===== src/rtl/instr_check_pkg.sv =====
// Shared decode constants, exception codes and the branch-class helper for instr_check_stage.
package instr_check_pkg;

    typedef struct packed {
        logic [5:0] op;
        logic [4:0] rs;
        logic [4:0] rt;
        logic [4:0] rd;
        logic [4:0] shamt;
        logic [5:0] funct;
    } instr_fields_t;

    localparam logic [5:0] OP_SPECIAL = 6'h00, OP_REGIMM = 6'h01, OP_J     = 6'h02, OP_JAL   = 6'h03;
    localparam logic [5:0] OP_BEQ     = 6'h04, OP_BNE    = 6'h05, OP_BLEZ  = 6'h06, OP_BGTZ  = 6'h07;
    localparam logic [5:0] OP_ADDI    = 6'h08, OP_ADDIU  = 6'h09, OP_SLTI  = 6'h0A, OP_SLTIU = 6'h0B;
    localparam logic [5:0] OP_ANDI    = 6'h0C, OP_ORI    = 6'h0D, OP_XORI  = 6'h0E, OP_LUI   = 6'h0F;
    localparam logic [5:0] OP_COP0    = 6'h10;
    localparam logic [5:0] OP_LB      = 6'h20, OP_LH     = 6'h21, OP_LW    = 6'h23, OP_LBU   = 6'h24;
    localparam logic [5:0] OP_LHU     = 6'h25, OP_SB     = 6'h28, OP_SH    = 6'h29, OP_SW    = 6'h2B;

    localparam logic [5:0] FN_SLL  = 6'h00, FN_SRL   = 6'h02, FN_SRA  = 6'h03, FN_SLLV  = 6'h04;
    localparam logic [5:0] FN_SRLV = 6'h06, FN_SRAV  = 6'h07, FN_JR   = 6'h08, FN_JALR  = 6'h09;
    localparam logic [5:0] FN_MFHI = 6'h10, FN_MTHI  = 6'h11, FN_MFLO = 6'h12, FN_MTLO  = 6'h13;
    localparam logic [5:0] FN_MULT = 6'h18, FN_MULTU = 6'h19, FN_DIV  = 6'h1A, FN_DIVU  = 6'h1B;
    localparam logic [5:0] FN_ADD  = 6'h20, FN_ADDU  = 6'h21, FN_SUB  = 6'h22, FN_SUBU  = 6'h23;
    localparam logic [5:0] FN_AND  = 6'h24, FN_OR    = 6'h25, FN_XOR  = 6'h26, FN_NOR   = 6'h27;
    localparam logic [5:0] FN_SLT  = 6'h2A, FN_SLTU  = 6'h2B;

    localparam logic [4:0]  RT_BLTZ = 5'h00, RT_BGEZ = 5'h01;
    localparam logic [4:0]  RS_MFC0 = 5'h00, RS_MTC0 = 5'h04;
    localparam logic [31:0] ERET_WORD = 32'h4200_0018;

    localparam logic [4:0] EXC_NONE = 5'h00;
    localparam logic [4:0] EXC_ADEL = 5'h04;
    localparam logic [4:0] EXC_RI   = 5'h0A;

    // Branch class: beq bne blez bgtz bltz bgez j jal jr jalr.
    function automatic logic branch_class(input instr_fields_t f);
        case (f.op)
            OP_BEQ, OP_BNE, OP_BLEZ, OP_BGTZ, OP_J, OP_JAL: branch_class = 1'b1;
            OP_REGIMM:  branch_class = (f.rt == RT_BLTZ) || (f.rt == RT_BGEZ);
            OP_SPECIAL: branch_class = (f.funct == FN_JR) || (f.funct == FN_JALR);
            default:    branch_class = 1'b0;
        endcase
    endfunction

endpackage


===== src/rtl/instr_check_stage_legal_dec.sv =====
// Combinational legality / branch-class decoder; COP0 words are legal only with INSTR_CHECK_COP0_EN.
module instr_legal_dec
    import instr_check_pkg::*;
(
    input  logic [31:0] instr_i,
    output logic        legal_o,
    output logic        is_branch_o
);

    instr_fields_t f;
    assign f = instr_fields_t'(instr_i);

    always_comb begin
        // NOTE: default first so every path assigns legal_o and no latch is inferred.
        legal_o = 1'b0;
        case (f.op)
            OP_SPECIAL: begin
                case (f.funct)
                    FN_SLL, FN_SRL, FN_SRA, FN_SLLV, FN_SRLV, FN_SRAV, FN_JR, FN_JALR,
                    FN_MFHI, FN_MTHI, FN_MFLO, FN_MTLO, FN_MULT, FN_MULTU, FN_DIV, FN_DIVU,
                    FN_ADD, FN_ADDU, FN_SUB, FN_SUBU, FN_AND, FN_OR, FN_XOR, FN_NOR,
                    FN_SLT, FN_SLTU: legal_o = 1'b1;
                    default:         legal_o = 1'b0;
                endcase
            end
            OP_REGIMM: legal_o = (f.rt == RT_BLTZ) || (f.rt == RT_BGEZ);
            OP_J, OP_JAL, OP_BEQ, OP_BNE, OP_BLEZ, OP_BGTZ,
            OP_ADDI, OP_ADDIU, OP_SLTI, OP_SLTIU, OP_ANDI, OP_ORI, OP_XORI, OP_LUI,
            OP_LB, OP_LH, OP_LW, OP_LBU, OP_LHU, OP_SB, OP_SH, OP_SW: legal_o = 1'b1;
            OP_COP0: begin
`ifdef INSTR_CHECK_COP0_EN
                legal_o = (f.rs == RS_MFC0) || (f.rs == RS_MTC0) || (instr_i == ERET_WORD);
`else
                legal_o = 1'b0;
`endif
            end
            default: legal_o = 1'b0;
        endcase
    end

    assign is_branch_o = branch_class(f);

endmodule


===== src/rtl/instr_check_stage.sv =====
// One-entry fetch-to-decode check stage: AdEL/RI detection, delay-slot tracking, exception count.
// Optional COP0 legality (mfc0/mtc0/eret) via macro INSTR_CHECK_COP0_EN.
module instr_check_stage
    import instr_check_pkg::*;
#(
    parameter logic [31:0] PC_BASE  = 32'h0000_3000,
    parameter logic [31:0] PC_LIMIT = 32'h0000_4FFC,
    parameter int          COUNT_W  = 8
) (
    input  logic               clk,
    input  logic               reset,
    input  logic               in_valid,
    output logic               in_ready,
    input  logic [31:0]        in_instr,
    input  logic [31:0]        in_pc,
    input  logic               flush,
    output logic               out_valid,
    input  logic               out_ready,
    output logic [31:0]        out_instr,
    output logic [31:0]        out_pc,
    output logic [4:0]         out_exccode,
    output logic               out_bd,
    output logic [COUNT_W-1:0] exc_count
);

    logic               out_valid_q, out_valid_d;
    logic [31:0]        out_instr_q, out_instr_d;
    logic [31:0]        out_pc_q, out_pc_d;
    logic [4:0]         out_exccode_q, out_exccode_d;
    logic               out_bd_q, out_bd_d;
    logic               prev_br_q, prev_br_d;
    logic [COUNT_W-1:0] exc_count_q, exc_count_d;

    logic       legal, is_branch, adel, accept;
    logic [4:0] exccode;

    instr_legal_dec u_dec (
        .instr_i     (in_instr),
        .legal_o     (legal),
        .is_branch_o (is_branch)
    );

    assign in_ready = !out_valid_q || out_ready;
    assign accept   = in_valid && in_ready && !flush;
    assign adel     = (in_pc[1:0] != 2'b00) || (in_pc < PC_BASE) || (in_pc > PC_LIMIT);
    assign exccode  = adel ? EXC_ADEL : (!legal ? EXC_RI : EXC_NONE);

    always_comb begin
        out_valid_d   = out_valid_q;
        out_instr_d   = out_instr_q;
        out_pc_d      = out_pc_q;
        out_exccode_d = out_exccode_q;
        out_bd_d      = out_bd_q;
        prev_br_d     = prev_br_q;
        exc_count_d   = exc_count_q;
        if (flush) begin
            out_valid_d = 1'b0;
            prev_br_d   = 1'b0;
        end else if (accept) begin
            out_valid_d   = 1'b1;
            out_instr_d   = (exccode == EXC_NONE) ? in_instr : 32'h0;
            out_pc_d      = in_pc;
            out_exccode_d = exccode;
            out_bd_d      = prev_br_q;
            prev_br_d     = is_branch && (exccode == EXC_NONE);
            if (exccode != EXC_NONE && exc_count_q != {COUNT_W{1'b1}})
                exc_count_d = exc_count_q + 1'b1;
        end else if (out_ready) begin
            out_valid_d = 1'b0;
        end
    end

    // The payload registers are reset too: outputs must read zero while reset is held.
    always_ff @(posedge clk or negedge reset) begin
        if (!reset) begin
            out_valid_q   <= 1'b0;
            out_instr_q   <= 32'h0;
            out_pc_q      <= 32'h0;
            out_exccode_q <= EXC_NONE;
            out_bd_q      <= 1'b0;
            prev_br_q     <= 1'b0;
            exc_count_q   <= '0;
        end else begin
            // NOTE: non-blocking so every register samples the pre-edge values.
            out_valid_q   <= out_valid_d;
            out_instr_q   <= out_instr_d;
            out_pc_q      <= out_pc_d;
            out_exccode_q <= out_exccode_d;
            out_bd_q      <= out_bd_d;
            prev_br_q     <= prev_br_d;
            exc_count_q   <= exc_count_d;
        end
    end

    assign out_valid   = out_valid_q;
    assign out_instr   = out_instr_q;
    assign out_pc      = out_pc_q;
    assign out_exccode = out_exccode_q;
    assign out_bd      = out_bd_q;
    assign exc_count   = exc_count_q;

endmodule


===== config.mk =====
export PLATFORM = ihp-sg13g2
export DESIGN_NAME = instr_check_stage
export DESIGN_NICKNAME = d
export VERILOG_FILES = /design/src/rtl/instr_check_pkg.sv /design/src/rtl/instr_check_stage_legal_dec.sv /design/src/rtl/instr_check_stage.sv
export SDC_FILE = /design/constraint.sdc
export NUM_CORES = 1
export LEC_CHECK = 0
export BUFFER_PORTS_ARGS = -buffer_cell sg13g2_buf_2
export CAP_MARGIN = 15
export CORE_MARGIN = 24
export CORE_UTILIZATION = 45
export CTS_BUF_LIST = sg13g2_buf_16
export CTS_CLUSTER_DIAMETER = 60
export CTS_CLUSTER_SIZE = 5
export DETAILED_ROUTE_END_ITERATION = 10
export PLACE_DENSITY = 0.72
export SETUP_SLACK_MARGIN = 0.05
export SLEW_MARGIN = 15
export SYNTH_ARGS = -nofsm -noshare
export SYNTH_HDL_FRONTEND = slang
export SYNTH_SLANG_ARGS = --single-unit

===== constraint.sdc =====
create_clock -name clk -period 2.6 [get_ports clk]
set_input_delay 0.13 -clock clk [delete_from_list [all_inputs] [get_ports clk]]
set_output_delay 0.13 -clock clk [all_outputs]
set_load 0.01 [all_outputs]

==> results of run 1 <==
cells in the mapped netlist:
cell type / n
a21o_1: 3
a21oi_1: 3
a221oi_1: 7
a22oi_1: 2
and2_1: 5
and4_1: 3
buf_1: 24
buf_2: 15
buf_4: 8
buf_8: 3
dfrbpq_1: 76
dlygate4sd1_1: 3
inv_1: 35
inv_2: 2
mux2_1: 33
nand2_1: 10
nand2b_1: 6
nand3_1: 19
nand3b_1: 2
nand4_1: 39
nor2_1: 6
nor2b_1: 3
nor2b_2: 1
nor3_1: 8
nor3_2: 3
nor4_1: 35
nor4_2: 4
o21ai_1: 67
or2_1: 2
or3_1: 4
or4_1: 7
tielo: 1
state kept, by name, indices dropped and copies added (netlist names):
register	cells
out_instr	31
out_bd	1
out_pc	32
out_valid	1
exc_count	8
out_exccode	2
prev_br_q	1
cell families (layout without fill, tap and decap cells):
logic type | Yosys count | in the layout | share of synthesized area [%]
AO/OA/AOI/OAI | 82 | 82 | 10.5
buffers and inverters | 90 | 271 | 9.87
flip-flops | 76 | 76 | 49.3
multiplexers | 33 | 33 | 7.93
other | 1 | 3 | 0.0961
AND/OR/NAND/NOR | 157 | 157 | 22.3
area by class of cell:
| cell class | count | share of cell area (%) |
|---|---|---|
| tie | 3 | 0.226 |
| clock inverter | 4 | 0.226 |
| multi-input combinational | 272 | 32.0 |
| timing repair buffer | 213 | 18.8 |
| inverter | 37 | 2.13 |
| clock buffer | 17 | 8.01 |
| sequential | 76 | 38.7 |
per-layer routing:
layer | track usage [%] | vias up | routed length (um) | part of all wire [%]
Metal3 | 13.7 | 138 | 9430 | 49
Metal5 | 0 | - | 5 | 0.026
Metal2 | 18.9 | 1837 | 9130 | 48
Metal1 | - | 2023 | - | -
Metal4 | 0 | 2 | 514 | 2.7
final timing paths:
kind	endpoint	slack, ns	cells after the start
min in group asynchronous	exc_count[3]	0.14	1
max in group asynchronous	out_instr[22]	1.68	4
max	exc_count[4]	1.11	9
max reg2reg	out_pc[22]	1.17	6
min reg2reg	out_exccode[2]	0.28	2
min	out_valid	0.06	2
through the flow:
stage                     worst slack (ns)  total power, mW  utilization, %
after global placement                1.03             2.37            54.9
final                                 1.11             3.71            59.8
after CTS                             1.13             3.73            59.8
after detailed placement             0.903             2.39            54.9
after floorplan                       1.52             2.15               -
after global routing                 0.964             3.83            59.8
power breakdown:
part | total [mW] | switching [mW] | internal (mW)
combinational | 0.566 | 0.304 | 0.262
clock | 1.33 | 0.386 | 0.946
sequential | 1.81 | 0.0617 | 1.75
total | 3.71 | 0.752 | 2.95
cell usage in the layout, fill, tap and decap left out, drive strengths merged, types with 3 or more instances in the layout:
| cell type | instances |
|---|---|
| or4 | 7 |
| nand2b | 6 |
| tielo | 3 |
| a221oi | 7 |
| or3 | 4 |
| and2 | 5 |
| dfrbpq | 76 |
| nand4 | 39 |
| nor2 | 6 |
| nor4 | 39 |
| nand2 | 10 |
| nand3 | 19 |
| inv | 41 |
| a21oi | 3 |
| and4 | 3 |
| mux2 | 33 |
| nor3 | 11 |
| o21ai | 67 |
| buf | 230 |
| a21o | 3 |
| nor2b | 4 |
==> reports/qor.csv, run 1 <==
stage,metric,value,unit
global_route,grt_pass1_vias,4053,
placement,dp_hpwl,15600,um
worst_setup_path,cp_max_fo,7,
hold_path,hp-start,flush,
worst_setup_path,worstSetupStartpoint,in_instr[19],
die,tap_cells,0,
sta,fin_crit_sh,57.5,%
worst_setup_path,slowest_delay,0.39,ns
run_status,violations,max-fanout violations,
worst_setup_path,crit_chain,buf_2 > nand2b_1 > or4_1 > a221oi_1 > buf_1 > buf_1 > buf_1 > or4_1 > nand4_1,
sta,post-route-min-period,1.49,ns
yosys,synth.avg_cell_area,17.2,um2
sta,max-slew-margin-rel,81.5,%
yosys,ys_top_cells_by_area,"dfrbpq_1 49%, o21ai_1 8.0%, mux2_1 7.9%",
sta,finalHoldViolCount,0,
routing,routed_via_density,6.43,
global_route,antenna_found_initial,0,
worst_setup_path,cp.buffers_inverters,4,
cts,clock_path_buffers,2,
yosys,yosysSeqAreaShare,49.3,%
sta,rsz0062_at_grt,false,
sta,drv_fanout,1,
cts,clk_pin_slew_worst_paths,0.02,ns
sta,maxSlewViolCount,0,
cts,clk_latency,0.21,ns
cts,htreeDepth,4,
yosys,synth_warnings,1,
sta,setup_tns,0,ns
cts,cts_hold_buf,0,
final_layout,seqCellArea,3720,um2
final_layout,nets,689,
cts,cts_tree,done,
placement,gp_congestion,0.606,
job,max-cap-violations,0,
die,ioPinCount,149,
power_and_ir_drop,p_per_area,385,nW/um2
final_layout,drive_above_1_share,27.7,%
worst_setup_path,path_class,in2reg,
die,die_w,178,um
final_layout,synthToLayoutAreaGrowth,27.5,%
worst_setup_path,critPathArrivalTime,1.57,ns
power_and_ir_drop,leakage,471,nW
yosys,syn_inst,439,
die,initial_utilization,46.9,%
cts,root_buffer,buf_16,
final_layout,nFillCells,840,
sta,fin_hold_ws,0.0599,ns
cts,post_cts_resized,0,
yosys,syn_area,7550,um2
cts,cts_inserted_buffers,17,
worst_setup_path,regToRegStartpoint,out_valid,
die,fp.dieH,178,um
final_layout,antennaDiodeCount,0,
worst_setup_path,crit_top_cell,buf_1,
worst_setup_path,end_kind,register,
global_route,grt-ovfl-total,0,
hold_path,hp-class,in2reg,
global_route,grtUsageTotal,8.03,%
yosys,yosys.area.top_type,dfrbpq_1,
sta,max_freq,0.669,GHz
placement,io_buffer_count,145,
yosys,synth_top_area_share,49.3,%
die,rows,33,
global_route,grt_start_max_net_pins,17,
routing,drc,0,
final_layout,multi_input_area,3080,um2
run_status,status,"complete, but fails checks",
worst_setup_path,required,2.68,ns
worst_setup_path,worstSetupStartpointType,input port,
final_layout,final-instance-count-excl-fill,622,
cts,clkSinkCount,76,
routing,wl,19100,um
routing,num_vias,4000,
placement,place_area,8840,um2
placement,post-place-cells,601,
sta,setup_violations,0,
yosys,synth_seq_cells,76,
die,die_area,31500,um2
cts,cts_setup_buffers,0,
worst_setup_path,crit_family,buffers and inverters,
routing,first_pass_iters,4,
power_and_ir_drop,ir_worst_vdd,4.58,mV
die,core_area,16100,um2
routing,postRouteAntennaNets,0,
worst_setup_path,slowest_stage,a221oi_1,
sta,clock_skew,0.00229,ns
global_route,grt_pass1_wl,28400,um
sta,worstMarginPinSlew,0.465,ns
routing,first_iter_violations,315,
final_layout,final_cell_area,9630,um2
routing,wl_per_cell,30.7,um
yosys,ys_types,32,
No activity file was read; power rests on OpenSTA's default activity.
==> inputs of run 2 (changes only) <==
==> constraint.sdc (replaced) <==
create_clock -name clk -period 1.45 [get_ports clk]
set_input_delay 0.0725 -clock clk [delete_from_list [all_inputs] [get_ports clk]]
set_output_delay 0.0725 -clock clk [all_outputs]
set_load 0.01 [all_outputs]
==> reports/qor.csv, run 2 (synthesized netlist as in run 1, its figures left out) <==
stage,metric,value,unit,change
sta,rsz0062_at_grt,false,,
final_layout,drive_above_1_share,29.2,%,+1.5 points
die,rows,33,,unchanged
worst_setup_path,rr_worst_depth,8,,+2
global_route,antenna_found_initial,0,,unchanged
placement,io_buffer_count,145,,unchanged
worst_setup_path,reg2reg_setup_slack,0.18,ns,-0.99 ns
sta,setup_violations,0,,unchanged
routing,wl_metal2,8550,um,-6.4%
die,initial_utilization,46.9,%,unchanged
die,tap_cells,0,,unchanged
power_and_ir_drop,p_per_area,681,nW/um2,+77%
routing,first_iter_violations,228,,-28%
global_route,grt-ovfl-total,0,,unchanged
worst_setup_path,cp_max_fo,8,,+1
worst_setup_path,worstSetupStartpointType,register,,
sta,clock_skew,0.00386,ns,+0.00158 ns
cts,clock_path_buffers,2,,unchanged
cts,root_buffer,buf_16,,
placement,dp_hpwl,15300,um,-1.6%
routing,wl_per_cell,29.4,um,-4.0%
sta,fin_crit_sh,87.5,%,
cts,cts_setup_buffers,0,,unchanged
sta,post-route-min-period,1.27,ns,
final_layout,nFillCells,829,,-1.3%
die,die_area,31500,um2,unchanged
routing,routed_via_density,6.28,,-2.3%
routing,wl,18600,um,-2.6%
worst_setup_path,path_class,reg2reg,,
sta,setup_ws,0.182,ns,-0.923 ns
final_layout,synthToLayoutAreaGrowth,28.8,%,
cts,htreeDepth,4,,unchanged
sta,finalHoldViolCount,0,,unchanged
final_layout,nets,698,,+1.3%
global_route,grt_pass1_wl,27800,um,-2.0%
final_layout,largest_reg_flops,32,,unchanged
final_layout,final_cell_mix,"157 x buf_2, 76 x dfrbpq_1, 67 x o21ai_1",,
worst_setup_path,critPathArrivalTime,1.34,ns,-0.23 ns
final_layout,multi_input_area,3080,um2,unchanged
sta,setup_tns,0,ns,unchanged
worst_setup_path,end_kind,register,,
routing,num_vias,3965,,-0.88%
sta,worstMarginPinSlew,0.287,ns,-0.178 ns
die,die_w,178,um,unchanged
routing,postRouteAntennaNets,0,,unchanged
final_layout,seqCellArea,3720,um2,unchanged
cts,clkSinkCount,76,,unchanged
cts,clk_latency,0.21,ns,about the same
worst_setup_path,regToRegStartpoint,out_valid,,
routing,drc,0,,unchanged
cts,clk_pin_slew_worst_paths,0.02,ns,about the same
placement,place_ws,0.102,ns,-0.801 ns
cts,cts_tree,done,,
worst_setup_path,crit_end,out_instr[14],,
placement,post-place-cells,609,,+1.3%
die,fp.dieH,178,um,unchanged
hold_path,hp-class,in2reg,,
routing,dr_wl_metal4,624,um,+21%
power_and_ir_drop,ir_worst_vdd,15.2,mV,+230%
placement,place_area,8910,um2,+0.86%
routing,metal3_length,9400,um,-0.24%
die,core_area,16100,um2,unchanged
worst_setup_path,worstSetupStartpoint,out_valid,,
final_layout,final_cell_area,9730,um2,+1.0%
final_layout,final_common_cell,buf_2,,
routing,highest_layer,Metal4,,
worst_setup_path,r2r-end,out_instr[14],,
final_layout,antennaDiodeCount,0,,unchanged
global_route,grt_pass1_vias,4091,,+0.94%
run_status,violations,max-fanout violations,,
global_route,grtUsageTotal,7.84,%,-0.19 points
power_and_ir_drop,leakage,467,nW,-1.0%
placement,gp_congestion,0.607,,+0.12%
sta,max-slew-margin-rel,88.6,%,+7.1 points
global_route,grt_start_max_net_pins,17,,unchanged
routing,first_pass_iters,4,,unchanged
worst_setup_path,required,1.52,ns,-1.16 ns
die,ioPinCount,149,,unchanged
cts,cts_inserted_buffers,17,,unchanged
sta,drv_fanout,1,,unchanged
run_status,status,"complete, but fails checks",,
sta,max_freq,0.788,GHz,
sta,maxSlewViolCount,0,,unchanged
job,max-cap-violations,0,,unchanged
final_layout,final-instance-count-excl-fill,631,,+1.4%
[run 2: cell type report]
cell class	count	area share, %
Sequential cell	76	38.3
Multi-Input combinational cell	272	31.6
Timing Repair Buffer	222	19.6
Clock buffer	17	7.93
Inverter	37	2.11
Clock inverter	4	0.224
Tie cell	3	0.224
[run 2: power breakdown]
part | switching [mW] | internal, mW
clock | 0.669 | 1.70
combinational | 0.543 | 0.476
sequential | 0.106 | 3.13
total | 1.32 | 5.30
[run 2: worst min path at each step]
stage               startpoint  cells past startpoint    endpoint
global route          in_pc[4]                      2   out_pc[4]
global placement         flush                      2   out_valid
detailed placement       flush                      2   out_valid
floorplan                flush                      1   out_valid
CTS                  in_pc[10]                      2  out_pc[10]
finish                in_pc[6]                      2   out_pc[6]
[run 2: through the flow]
step	total power, mW	util (%)	hold slack, ns
2_1_floorplan	3.85	-	0.125
3_3_place_gp	4.24	55.3	0.211
3_5_place_dp	4.27	55.3	0.213
4_1_cts	6.66	60.4	0.0411
5_1_grt	6.86	60.4	0.0450
6_report	6.62	60.4	0.0550
[run 2: critical path, cell delays in order, from the launching register on]
cell and delay (ns):
dfrbpq_1 0.18, nor2b_2 0.10, inv_2 0.07, buf_1 0.16, buf_1 0.19, nand4_1 0.16, nor4_1 0.15, o21ai_1 0.08
o21ai_1 0.05
[run 2: routing by layer]
layer   vias up  track usage [%]
Metal2     1832             17.6
Metal4        0            0.432
Metal3       94             13.7
Metal1     2039                -
Metal5        -                0
[run 2: timing repair]
action | CTS | global route
setup endpoints to repair | 0 | 11
hold buffers | 1 | 0
gates resized for setup | 0 | 2
endpoints found under the hold margin | 1 | 0
